## src/rtl/router_pkg.sv

```systemverilog
// router_pkg: shared constants and flit type for the router ingress path.
//   NUM_PORTS     - number of router destinations
//   ADDR_W        - destination address width
//   DATA_SIZE     - default flit payload width
//   router_flit_t - packed {addr, data} flit
package router_pkg;

    parameter int DATA_SIZE = 32;
    localparam int NUM_PORTS = 4;
    localparam int ADDR_W = 2;

    typedef struct packed {
        logic [ADDR_W-1:0]    addr;
        logic [DATA_SIZE-1:0] data;
    } router_flit_t;

endpackage

```

## src/rtl/router_sync_fifo.sv

```systemverilog
// router_sync_fifo: generic DEPTH x WIDTH synchronous FIFO.
//   clk, resetn    - clock, synchronous active-low reset
//   push, wdata    - write request and data (ignored when full)
//   pop            - read request (ignored when empty)
//   rdata          - current head entry (combinational)
//   full, empty    - occupancy flags
//   level          - occupancy 0..DEPTH
module router_sync_fifo #(
    parameter int WIDTH = 34,
    parameter int DEPTH = 4
) (
    input  logic                       clk,
    input  logic                       resetn,
    input  logic                       push,
    input  logic [WIDTH-1:0]           wdata,
    input  logic                       pop,
    output logic [WIDTH-1:0]           rdata,
    output logic                       full,
    output logic                       empty,
    output logic [$clog2(DEPTH+1)-1:0] level
);

    localparam int PTR_W = $clog2(DEPTH);
    localparam int LVL_W = $clog2(DEPTH+1);

    logic [WIDTH-1:0] mem [DEPTH];
    logic [PTR_W-1:0] wr_ptr;
    logic [PTR_W-1:0] rd_ptr;
    logic             do_push;
    logic             do_pop;

    assign full    = (level == LVL_W'(DEPTH));
    assign empty   = (level == '0);
    assign do_push = push && !full;
    assign do_pop  = pop && !empty;
    assign rdata   = mem[rd_ptr];

    // Storage carries no reset; pointers and level define validity.
    always_ff @(posedge clk) begin
        if (do_push) begin
            mem[wr_ptr] <= wdata;
        end
    end

    // DEPTH is a power of 2, so pointers wrap by natural overflow.
    always_ff @(posedge clk) begin
        if (!resetn) begin
            wr_ptr <= '0;
            rd_ptr <= '0;
            level  <= '0;
        end else begin
            if (do_push) begin
                wr_ptr <= wr_ptr + 1'b1;
            end
            if (do_pop) begin
                rd_ptr <= rd_ptr + 1'b1;
            end
            case ({do_push, do_pop})
                2'b10:   level <= level + 1'b1;
                2'b01:   level <= level - 1'b1;
                default: level <= level;
            endcase
        end
    end

endmodule

```

## src/rtl/router_ingress_fifo.sv

```systemverilog
// router_ingress_fifo: ingress buffer in front of the 4-way simple_router.
// Optional feature macro: ROUTER_STATS_EN (per-destination issue counters).
//   clk, resetn          - clock, synchronous active-low reset
//   in_valid/in_ready    - upstream handshake; in_addr/in_data flit fields
//   out_hold             - downstream pause, blocks issue on the next edge
//   din_en/addr/din      - registered one-cycle issue to the router
//   level                - FIFO occupancy 0..DEPTH
//   stat_cnt0..3         - saturating issue counts per destination (macro only)
//
// Handshake: a flit transfers at a rising edge where in_valid && in_ready.
// in_ready depends only on the FIFO level, never on in_valid or out_hold;
// upstream must keep the flit stable while in_valid && !in_ready.
module router_ingress_fifo
    import router_pkg::*;
#(
    parameter int DATA_SIZE = 32,
    parameter int DEPTH     = 4
`ifdef ROUTER_STATS_EN
    ,
    parameter int STAT_W    = 16
`endif
) (
    input  logic                       clk,
    input  logic                       resetn,
    input  logic                       in_valid,
    output logic                       in_ready,
    input  logic [ADDR_W-1:0]          in_addr,
    input  logic [DATA_SIZE-1:0]       in_data,
    input  logic                       out_hold,
    output logic                       din_en,
    output logic [ADDR_W-1:0]          addr,
    output logic [DATA_SIZE-1:0]       din,
    output logic [$clog2(DEPTH+1)-1:0] level
`ifdef ROUTER_STATS_EN
    ,
    output logic [STAT_W-1:0]          stat_cnt0,
    output logic [STAT_W-1:0]          stat_cnt1,
    output logic [STAT_W-1:0]          stat_cnt2,
    output logic [STAT_W-1:0]          stat_cnt3
`endif
);

    localparam int FLIT_W = ADDR_W + DATA_SIZE;

    logic              push;
    logic              pop;
    logic              full;
    logic              empty;
    logic [FLIT_W-1:0] head;

    // No bypass: a full FIFO refuses a flit even on a popping edge.
    assign in_ready = !full;
    assign push     = in_valid && in_ready;
    assign pop      = !empty && !out_hold;

    router_sync_fifo #(
        .WIDTH (FLIT_W),
        .DEPTH (DEPTH)
    ) u_fifo (
        .clk    (clk),
        .resetn (resetn),
        .push   (push),
        .wdata  ({in_addr, in_data}),
        .pop    (pop),
        .rdata  (head),
        .full   (full),
        .empty  (empty),
        .level  (level)
    );

    // Idle cycles drive zero so the combinational router outputs stay zero.
    always_ff @(posedge clk) begin
        if (!resetn) begin
            din_en <= 1'b0;
            addr   <= '0;
            din    <= '0;
        end else if (pop) begin
            din_en <= 1'b1;
            addr   <= head[DATA_SIZE +: ADDR_W];
            din    <= head[DATA_SIZE-1:0];
        end else begin
            din_en <= 1'b0;
            addr   <= '0;
            din    <= '0;
        end
    end

`ifdef ROUTER_STATS_EN
    logic [STAT_W-1:0] cnt [NUM_PORTS];

    // Counts follow the registered issue, so they lag din_en by one edge.
    always_ff @(posedge clk) begin
        if (!resetn) begin
            for (int i = 0; i < NUM_PORTS; i++) begin
                cnt[i] <= '0;
            end
        end else begin
            for (int i = 0; i < NUM_PORTS; i++) begin
                if (din_en && (addr == ADDR_W'(i)) && (cnt[i] != '1)) begin
                    cnt[i] <= cnt[i] + 1'b1;
                end
            end
        end
    end

    assign stat_cnt0 = cnt[0];
    assign stat_cnt1 = cnt[1];
    assign stat_cnt2 = cnt[2];
    assign stat_cnt3 = cnt[3];
`endif

endmodule

```

## config.mk

```make
export PLATFORM = ihp-sg13g2
export DESIGN_NAME = router_ingress_fifo
export DESIGN_NICKNAME = d
export VERILOG_FILES = /design/src/rtl/router_pkg.sv /design/src/rtl/router_sync_fifo.sv /design/src/rtl/router_ingress_fifo.sv
export SDC_FILE = /design/constraint.sdc
export NUM_CORES = 1
export LEC_CHECK = 0
export CAP_MARGIN = 20
export CORE_UTILIZATION = 28
export CTS_BUF_LIST = sg13g2_buf_16
export CTS_CLUSTER_DIAMETER = 200
export DETAILED_ROUTE_END_ITERATION = 10
export DONT_BUFFER_PORTS = 1
export SETUP_SLACK_MARGIN = 0.4
export SYNTH_ARGS = -nofsm -noshare
export SYNTH_HDL_FRONTEND = slang
export SYNTH_SLANG_ARGS = --single-unit
```

## constraint.sdc

```tcl
create_clock -name clk -period 1 [get_ports clk]
set_input_delay 0.25 -clock clk [delete_from_list [all_inputs] [get_ports clk]]
set_output_delay 0.25 -clock clk [all_outputs]
set_load 0.05 [all_outputs]
```

==> impl_metrics.yaml, run 1 <==
run_status:
  status: "finished, violations left"
  violations: "fanout limit, setup timing"
floorplanning:
  std_cell_rows: 58
  die-height_um: 258.3
  die_w_um: 258.3
  taps: 0
  coreArea_sq_um: 48830
  initial_utilization_pct: 28.59
  io_pins: 77
  die_area_sq_um: 66710
critical_path:
  timing.rr.start: "u_fifo.level[1]"
  crit_fanout: 8
  crit_required_ps: 1160
  crit_type: "reg2reg"
  cp_slowest_stage_delay_ps: 200
  reg2regPathDepth: 7
  worstPathArrival_ps: 1290
  cp-start-kind: "flip-flop"
  crit_top_cell: "buf_8"
  r2r_setup_slack_ps: -120
  cp_cell_sequence: "buf_8 -> o21ai_1 -> buf_2 -> nor3_2 -> buf_8 -> buf_8 -> mux2_1"
  reg2reg_to: "u_fifo.mem[2][15]"
  cp_slowest_cell: "dfrbpq_2"
  end_kind: "flip-flop"
synth:
  ys_seq_area_share_pct: 62.46
  synth.area.top_cells: "dfrbpq_1, mux2_1, mux4_1"
  yosysWarnings: 1
  synth-seq-cells: 178
  synth.distinct_cells: 29
  synth_cells: 461
  syn_area_sq_um: 13960
  syn_avg_cell_area_sq_um: 30.28
  synth_area_leader_cell: "dfrbpq_1"
  yosysTopAreaCellShare_pct: 62.46
routing:
  wl_per_cell_um: 30.16
  finalWirelength_um: 22740
  drc: 0
  ant_nets: 0
  drt_iter0_drc: 161
  dr_wl_metal3_um: 10210
  dr_wl_metal4_um: 104
  vias_per_cell: 5.326
  first_pass_iters: 4
  metal2_length_um: 12420
  routed-via-count: 4016
sta:
  setup_viol: 159
  drv_slew: 0
  rsz0062_at_grt: "yes"
  max_freq_mhz: 890.6
  slew_headroom_pct: 93.84
  worstMarginPinSlew_ps: 154.4
  hold_violations: 0
  fin_tns_setup_ps: -13160
  fin_skew_ps: 5.055
  drv_fanout: 1
  fin_ws_ps: -122.9
  period_needed_ps: 1123
  fin_crit_sh_pct: 112.3
min_path:
  whs_endpoint: "u_fifo.wr_ptr[1]"
  min_from: "resetn"
  min_path_type: "in2reg"
  hold_depth: 1
global_routing:
  overflow: 0
  track_usage_pct: 4.640
  grt_max_degree: 17
  antenna_found_initial: 0
  grt_pass1_wl_um: 34400
  grt_pass1_vias: 4571
clock_network:
  cts-root-buf: "buf_16"
  insertion_delay_ps: 290
  path_clk_slew_ps: 20
  cts_inserted_buffers: 49
  cts.htree.levels: 5
  cts_buffer_depth: 3
  clock-sinks: 178
  cts_tree: "done"
final_layout:
  fin_nets: 780
  utilization_pct: 38.85
  instances_no_fill: 754
  final_cell_mix: "tiehi, dfrbpq_1, mux2_1"
  antenna_cells: 0
  drive_gt1_share_pct: 23.34
  layout_commonest_cell: "tiehi"
  area_growth_pct: 35.89
power:
  p_leak_nw: 2055
  p_total_mw: 24.87
  p_per_area_nw_per_um2: 1311
  ir_worst_vdd_mv: 16.17
placed_design:
  placedCellCount: 665
  place.gp.congestion: 0.4676
  io_buffers: 0
  dpl.hpwl_um: 16400
run:
  drv_cap: 0
-- area by class of cell --
cell class              instances  area (sq um)
inverters                       4         21.77
multi-input cells             245          4552
clock buffers                  49          2223
tie cells                     178          1292
fillers                      2840         29860
flip-flops and latches        178          8789
repair buffers                 86          2016
clock inverters                14         76.20
-- layer usage --
layer	vias to the layer above	track usage, %	part of all wire, %
Metal5	-	0	0
Metal4	0	0	0.46
Metal3	15	7.804	45
Metal2	1754	11.04	55
Metal1	2247	-	-
-- flip-flops by register name (all words and copies together) (netlist names) --
| register | flops |
|---|---|
| u_fifo.level | 3 |
| u_fifo.mem | 136 |
| u_fifo.wr_ptr | 2 |
| addr | 2 |
| u_fifo.rd_ptr | 2 |
| din | 32 |
| din_en | 1 |
-- critical path, delay by kind of cell, from the launching register on --
| kind | cells | cell delay, ps |
|---|---|---|
| buffers and inverters | 4 | 440 |
| flip-flops | 1 | 200 |
| AND/OR/NAND/NOR | 1 | 160 |
| multiplexers | 1 | 150 |
| AO/OA/AOI/OAI | 1 | 60 |
-- stage by stage --
stage / setup WS, ps / hold WS (ps) / cell area [sq um]
floorplan: -118.9 / 298.5 / 15350
global placement: -119.1 / 308.0 / 15770
detailed placement: -131.8 / 309.4 / 15770
CTS: -158.6 / 39.83 / 18830
global route: -199.5 / 43.58 / 18970
finish: -122.9 / 60.85 / 18970
-- cells in the mapped netlist, drive strengths merged --
library cell and number:
or2 2, nand2b 2, and2 40, a221oi 1, dfrbpq 178, tiehi 1, nor3 4, nand3b 2
mux2 136, mux4 34, nand2 2, nor2 4, buf 33, nand4 2, inv 4, or3 1
xor2 2, xnor2 3, nand3 3, o21ai 6, a21oi 1
-- cells by family (layout without fill, tap and decap cells) --
kind of cell              count (synthesis)  count (layout)  share of synthesized area, %
AOI/OAI and AO/OA                         8               8                        0.5589
DFF                                     178             178                         62.46
and+or+nand+nor                          62              62                         4.211
buffers and inverters                    37             153                         5.134
xor gates and xnor gates                  5               5                        0.5199
muxes                                   170             170                         27.06
other                                     1             178                       0.05199
-- report_power, final --
part | switching (mW) | total, mW | internal (mW)
combinational | 0.619 | 2.24 | 1.62
clock | 2.73 | 9.86 | 7.14
sequential | 0.679 | 12.8 | 12.1
total | 4.02 | 24.9 | 20.8
-- timing repair --
action                                  4_1_cts  5_1_grt
pin swaps                                    13        7
setup buffers                                21        5
gates resized for setup                      78       15
hold buffers                                  0        0
endpoints found under the setup margin      217      217
-- how the worst max path moves through the flow --
| stage | endpoint | cells past startpoint | from |
|---|---|---|---|
| after floorplan | u_fifo.mem[3][10] | 7 | u_fifo.level[2] |
| after global placement | u_fifo.mem[1][20] | 6 | in_valid |
| after detailed placement | din[23] | 7 | u_fifo.level[0] |
| after CTS | in_ready | 3 | u_fifo.level[0] |
| after global routing | u_fifo.mem[1][24] | 8 | u_fifo.level[0] |
| final | u_fifo.mem[2][15] | 7 | u_fifo.level[1] |
Power figures use the tool's default switching activity.
==> run 2: changes to the inputs <==
--- a/config.mk
+++ b/config.mk
@@ -11,6 +11,7 @@
 export CTS_CLUSTER_DIAMETER = 200
 export DETAILED_ROUTE_END_ITERATION = 10
 export DONT_BUFFER_PORTS = 1
+export HOLD_SLACK_MARGIN = 0.05
 export SETUP_SLACK_MARGIN = 0.4
 export SYNTH_ARGS = -nofsm -noshare
 export SYNTH_HDL_FRONTEND = slang
==> constraint.sdc (replaced) <==
create_clock -name clk -period 1 [get_ports clk]
set_input_delay 0.25 -clock clk [delete_from_list [all_inputs] [get_ports clk]]
set_output_delay 0.25 -clock clk [all_outputs]
set_load 0.005 [all_outputs]
==> run 2 against run 1 <==
Compared with the run above:
- the flow still finishes with violations (fanout limit, setup timing)
- hold slack better by 21 ps
- setup slack better by 36 ps
- global-route usage is 0.079 points higher
- wire length is 2.1% higher
- design area is 0.79% lower
- critical path type unchanged
==> impl_metrics.yaml, run 2 (synthesized netlist as in run 1, its figures left out) <==
critical_path:
  reg2regPathDepth: 6
  crit_type: "reg2reg"
  worstPathArrival_ps: 1250
  timing.rr.start: "u_fifo.level[0]"
  end_kind: "flip-flop"
  r2r_setup_slack_ps: -90
  crit_fanout: 7
  crit_end: "u_fifo.mem[2][33]"
  cp-startpoint: "u_fifo.level[0]"
  crit_required_ps: 1160
  cp-start-kind: "flip-flop"
  reg2reg_to: "u_fifo.mem[2][33]"
clock_network:
  cts_inserted_buffers: 49
  cts.htree.levels: 5
  cts-root-buf: "buf_16"
  insertion_delay_ps: 290
  cts_buffer_depth: 3
  cts_tree: "done"
  clock-sinks: 178
  path_clk_slew_ps: 20
routing:
  wl_per_cell_um: 30.67
  drc: 0
  first_pass_iters: 4
  vias_per_cell: 5.303
  routed-via-count: 4014
  ant_nets: 0
  finalWirelength_um: 23210
  drt_iter0_drc: 137
power:
  ir_worst_vdd_mv: 11.01
  p_per_area_nw_per_um2: 1315
  p_leak_nw: 2058
  p_total_mw: 24.75
placed_design:
  io_buffers: 0
  dp_slack_ps: -88.08
  dpl.hpwl_um: 16320
  place.gp.congestion: 0.4729
  postPlaceCellArea_sq_um: 15660
floorplanning:
  die-height_um: 258.3
  die_area_sq_um: 66710
  die_w_um: 258.3
  initial_utilization_pct: 28.59
  io_pins: 77
  taps: 0
  coreArea_sq_um: 48830
  std_cell_rows: 58
sta:
  rsz0062_at_grt: "yes"
  slew_headroom_pct: 91.59
  fin_tns_setup_ps: -5560
  period_needed_ps: 1087
  worstMarginPinSlew_ps: 211.0
  fin_skew_ps: 6.237
  drv_slew: 0
  max_freq_mhz: 919.9
  fin_ws_ps: -87.13
  drv_fanout: 1
  fin_crit_sh_pct: 108.7
  hold_violations: 0
  setup_viol: 143
run:
  drv_cap: 0
min_path:
  min_path_type: "in2reg"
final_layout:
  largest_reg_flops: 136
  final_area_sq_um: 18820
  drive_gt1_share_pct: 21.66
  top_regs: "u_fifo.mem x136, din x32, u_fifo.level x3"
  antenna_cells: 0
  layout_commonest_cell: "tiehi"
  area_growth_pct: 34.81
  utilization_pct: 38.54
  final_cell_mix: "tiehi, dfrbpq_1, mux2_1"
  fin_nets: 782
  regMostFlops: "u_fifo.mem"
run_status:
  status: "finished, violations left"
  violations: "fanout limit, setup timing"
global_routing:
  track_usage_pct: 4.719
  overflow: 0
  grt_pass1_wl_um: 34640
  grt_pass1_vias: 4464
  antenna_found_initial: 0
  grt_max_degree: 17
-- run 2: cell types whose count changed in the layout (fill, tap and decap cells not counted), sizes merged --
cell / before / now
buf: 135 / 133
dlygate4sd3: 0 / 4
inv: 18 / 19
-- run 2: power by group --
part           internal (mW)  switching (mW)
Clock                   7.14            2.72
Combinational           1.60           0.596
Sequential              12.1           0.609
Total                   20.8            3.93
-- run 2: worst min path at each step --
stage	slack, ps	to	start	cells past startpoint
floorplan	300	u_fifo.mem[1][10]	u_fifo.mem[1][10]	1
finish	80	u_fifo.level[0]	resetn	2
detailed placement	310	u_fifo.mem[0][13]	u_fifo.mem[0][13]	1
global route	50	u_fifo.mem[3][8]	in_data[8]	1
global placement	310	u_fifo.mem[0][29]	u_fifo.mem[0][29]	1
CTS	50	u_fifo.mem[3][4]	in_data[4]	1
-- run 2: routing by layer --
metal	wire, um	vias to the layer above	global-route usage (%)
Metal2	12900	1741	11.41
Metal1	-	2258	-
Metal5	0	-	0
Metal4	41	0	0
Metal3	10270	15	7.799
-- run 2: worst max-delay path, stage by stage, from the launching register on --
cell	delay, ps
dfrbpq_2	180
nand2b_2	90
o21ai_1	120
nor3_2	150
buf_2	150
buf_8	100
mux2_2	170
-- run 2: cell type report --
cell class              count  area [sq um]
fillers                  2826         30010
flip-flops and latches    178          8774
multi-input cells         245          4543
clock buffers              49          2223
repair buffers             88          1882
tie cells                 178          1292
clock inverters            15         81.65
inverters                   4         23.59
-- run 2: timing repair --
| action | 4_1_cts | 5_1_grt |
|---|---|---|
| setup buffers | 10 | 14 |
| hold buffers | 2 | 2 |
| endpoints found under the hold margin | 6 | 2 |
| endpoints found under the setup margin | 217 | 217 |
| resized for setup | 61 | 29 |
| pin swaps | 9 | 4 |
-- run 2: stage by stage --
step | hold WS [ps] | cells
2_1_floorplan | 298.5 | 638
3_3_place_gp | 308.0 | 665
6_report | 82.34 | 757
5_1_grt | 50.15 | 757
4_1_cts | 53.03 | 741
3_5_place_dp | 309.1 | 665
==> run 3: changes to the inputs <==
--- a/config.mk
+++ b/config.mk
@@ -6,13 +6,17 @@
 export NUM_CORES = 1
 export LEC_CHECK = 0
 export CAP_MARGIN = 20
+export CELL_PAD_IN_SITES_DETAIL_PLACEMENT = 1
+export CELL_PAD_IN_SITES_GLOBAL_PLACEMENT = 1
 export CORE_UTILIZATION = 28
 export CTS_BUF_LIST = sg13g2_buf_16
 export CTS_CLUSTER_DIAMETER = 200
 export DETAILED_ROUTE_END_ITERATION = 10
 export DONT_BUFFER_PORTS = 1
 export HOLD_SLACK_MARGIN = 0.05
+export PLACE_DENSITY_LB_ADDON = 0.1
 export SETUP_SLACK_MARGIN = 0.4
+export SKIP_LAST_GASP = 1
 export SYNTH_ARGS = -nofsm -noshare
 export SYNTH_HDL_FRONTEND = slang
 export SYNTH_SLANG_ARGS = --single-unit
==> run 3 against run 2 <==
Compared with the run above:
- the flow still finishes with violations (fanout limit, setup timing)
- flip-flop and latch count unchanged
- design area up 1.9%
- total power rose by 0.72%
- non-clock buffer count increased by 9
- global-route usage is 0.50 points higher
- critical path depth grew 1
- register-to-register slack hardly changed
- setup slack improved by 9.2 ps
- combinational power up 6%
- final cell count up 1.2%
- hold slack improved by 8.0 ps
- critical path type unchanged
- critical endpoint is now u_fifo.mem[0][24]
- largest power group unchanged
==> impl_metrics.yaml, run 3 (synthesized netlist as in run 1, its figures left out) <==
run_status:
  status: "finished, violations left"
  violations: "fanout limit, setup timing"
critical_path:
  crit_fanout: 4
  crit_required_ps: 1160
  cp-start-kind: "flip-flop"
  end_kind: "flip-flop"
  crit_type: "reg2reg"
  worstPathArrival_ps: 1240
min_path:
  min_path_type: "in2reg"
clock_network:
  clock-sinks: 178
  cts_inserted_buffers: 49
  cts.htree.levels: 5
  cts-root-buf: "buf_16"
  cts_buffer_depth: 3
  path_clk_slew_ps: 20
  cts_tree: "done"
  insertion_delay_ps: 290
sta:
  rsz0062_at_grt: "yes"
  fin_skew_ps: 3.089
  drv_slew: 0
  drv_fanout: 1
  period_needed_ps: 1078
  fin_ws_ps: -77.97
  fin_tns_setup_ps: -4544
  hold_violations: 0
  slew_headroom_pct: 91.87
  worstMarginPinSlew_ps: 203.8
  fin_crit_sh_pct: 107.8
  max_freq_mhz: 927.7
  setup_viol: 129
placed_design:
  dpl.hpwl_um: 17990
  postPlaceCellArea_sq_um: 15710
  io_buffers: 0
  place.gp.congestion: 0.4687
final_layout:
  area_growth_pct: 37.30
  final_area_sq_um: 19170
  regArea_sq_um: 8756
  fin_nets: 791
  multi_input_area_sq_um: 4543
  antenna_cells: 0
  final_cell_mix: "tiehi, dfrbpq_1, mux2_1"
  fillers: 3022
  largest_reg_flops: 136
  layout_commonest_cell: "tiehi"
  regMostFlops: "u_fifo.mem"
  drive_gt1_share_pct: 19.84
  top_regs: "u_fifo.mem x136, din x32, u_fifo.level x3"
floorplanning:
  die-height_um: 258.3
  coreArea_sq_um: 48830
  taps: 0
  die_w_um: 258.3
  io_pins: 77
  std_cell_rows: 58
  initial_utilization_pct: 28.59
  die_area_sq_um: 66710
power:
  p_per_area_nw_per_um2: 1301
  ir_worst_vdd_mv: 13.90
  p_leak_nw: 1991
global_routing:
  grt_pass1_wl_um: 38150
  metal4_usage_pct: 0
  overflow: 0
  grt_pass1_vias: 4824
  grtUsagemetal2_pct: 12.18
  track_usage_pct: 5.220
  grt_max_degree: 17
  metal3_usage_pct: 8.979
  busiest_layer: "Metal2"
  antenna_found_initial: 0
routing:
  vias_per_cell: 5.440
  finalWirelength_um: 26000
  first_pass_iters: 4
  drt_iter0_drc: 110
  drc: 0
  ant_nets: 0
  routed-via-count: 4167
  wl_per_cell_um: 33.94
run:
  drv_cap: 0
## run 3: path summary, 6_finish.rpt
| kind | from | to | slack (ps) | cells after the start |
|---|---|---|---|---|
| worst min register to register | u_fifo.mem[3][32] | u_fifo.mem[3][32] | 310 | 1 |
| worst min-delay path | resetn | u_fifo.level[1] | 90 | 2 |
| worst max-delay path | u_fifo.level[0] | u_fifo.mem[0][24] | -80 | 7 |
| worst max register to register | u_fifo.level[0] | u_fifo.mem[0][24] | -80 | 7 |
## run 3: final cells by class
| type | count | share of cell area, % |
|---|---|---|
| clock buffer | 49 | 11.60 |
| clock inverter | 15 | 0.4260 |
| inverter | 4 | 0.1231 |
| multi-input combinational | 245 | 23.70 |
| sequential | 178 | 45.68 |
| tie | 178 | 6.740 |
| timing repair buffer | 97 | 11.73 |
## run 3: per-stage QoR
step,setup slack [ps],util [%],instances,hold slack (ps),total power [mW]
floorplan,-32.46,-,638,298.5,14.35
global placement,-110.9,32.18,669,307.7,14.78
detailed placement,-139.4,32.18,669,309.2,14.85
CTS,-93.51,38.06,745,51.13,25.07
global route,-141.4,39.25,766,50.62,25.82
finish,-77.97,39.25,766,90.38,24.93
## run 3: where the power goes
group,switching [mW],internal (mW)
Clock,2.76,7.14
Sequential,0.622,12.1
Combinational,0.659,1.67
## run 3: routing by layer
layer	share of wire, %	routed length, um
Metal5	0	0
Metal4	0.26	68
Metal3	47	12130
Metal2	53	13800
## run 3: what timing repair did
item                       in CTS  in global routing
setup endpoints to repair     217                217
gates resized for setup        47                 33
hold buffers                    1                 15
setup buffers                  11                  6
pin swaps                       7                  5
hold endpoints to repair        5                 20
## run 3: critical path, cell delays in order, from the launching register on
cell and delay [ps]:
dfrbpq_2 180, nand2b_2 90, o21ai_1 120, nor3_2 130, buf_2 120, buf_8 90
buf_2 80, mux2_1 160
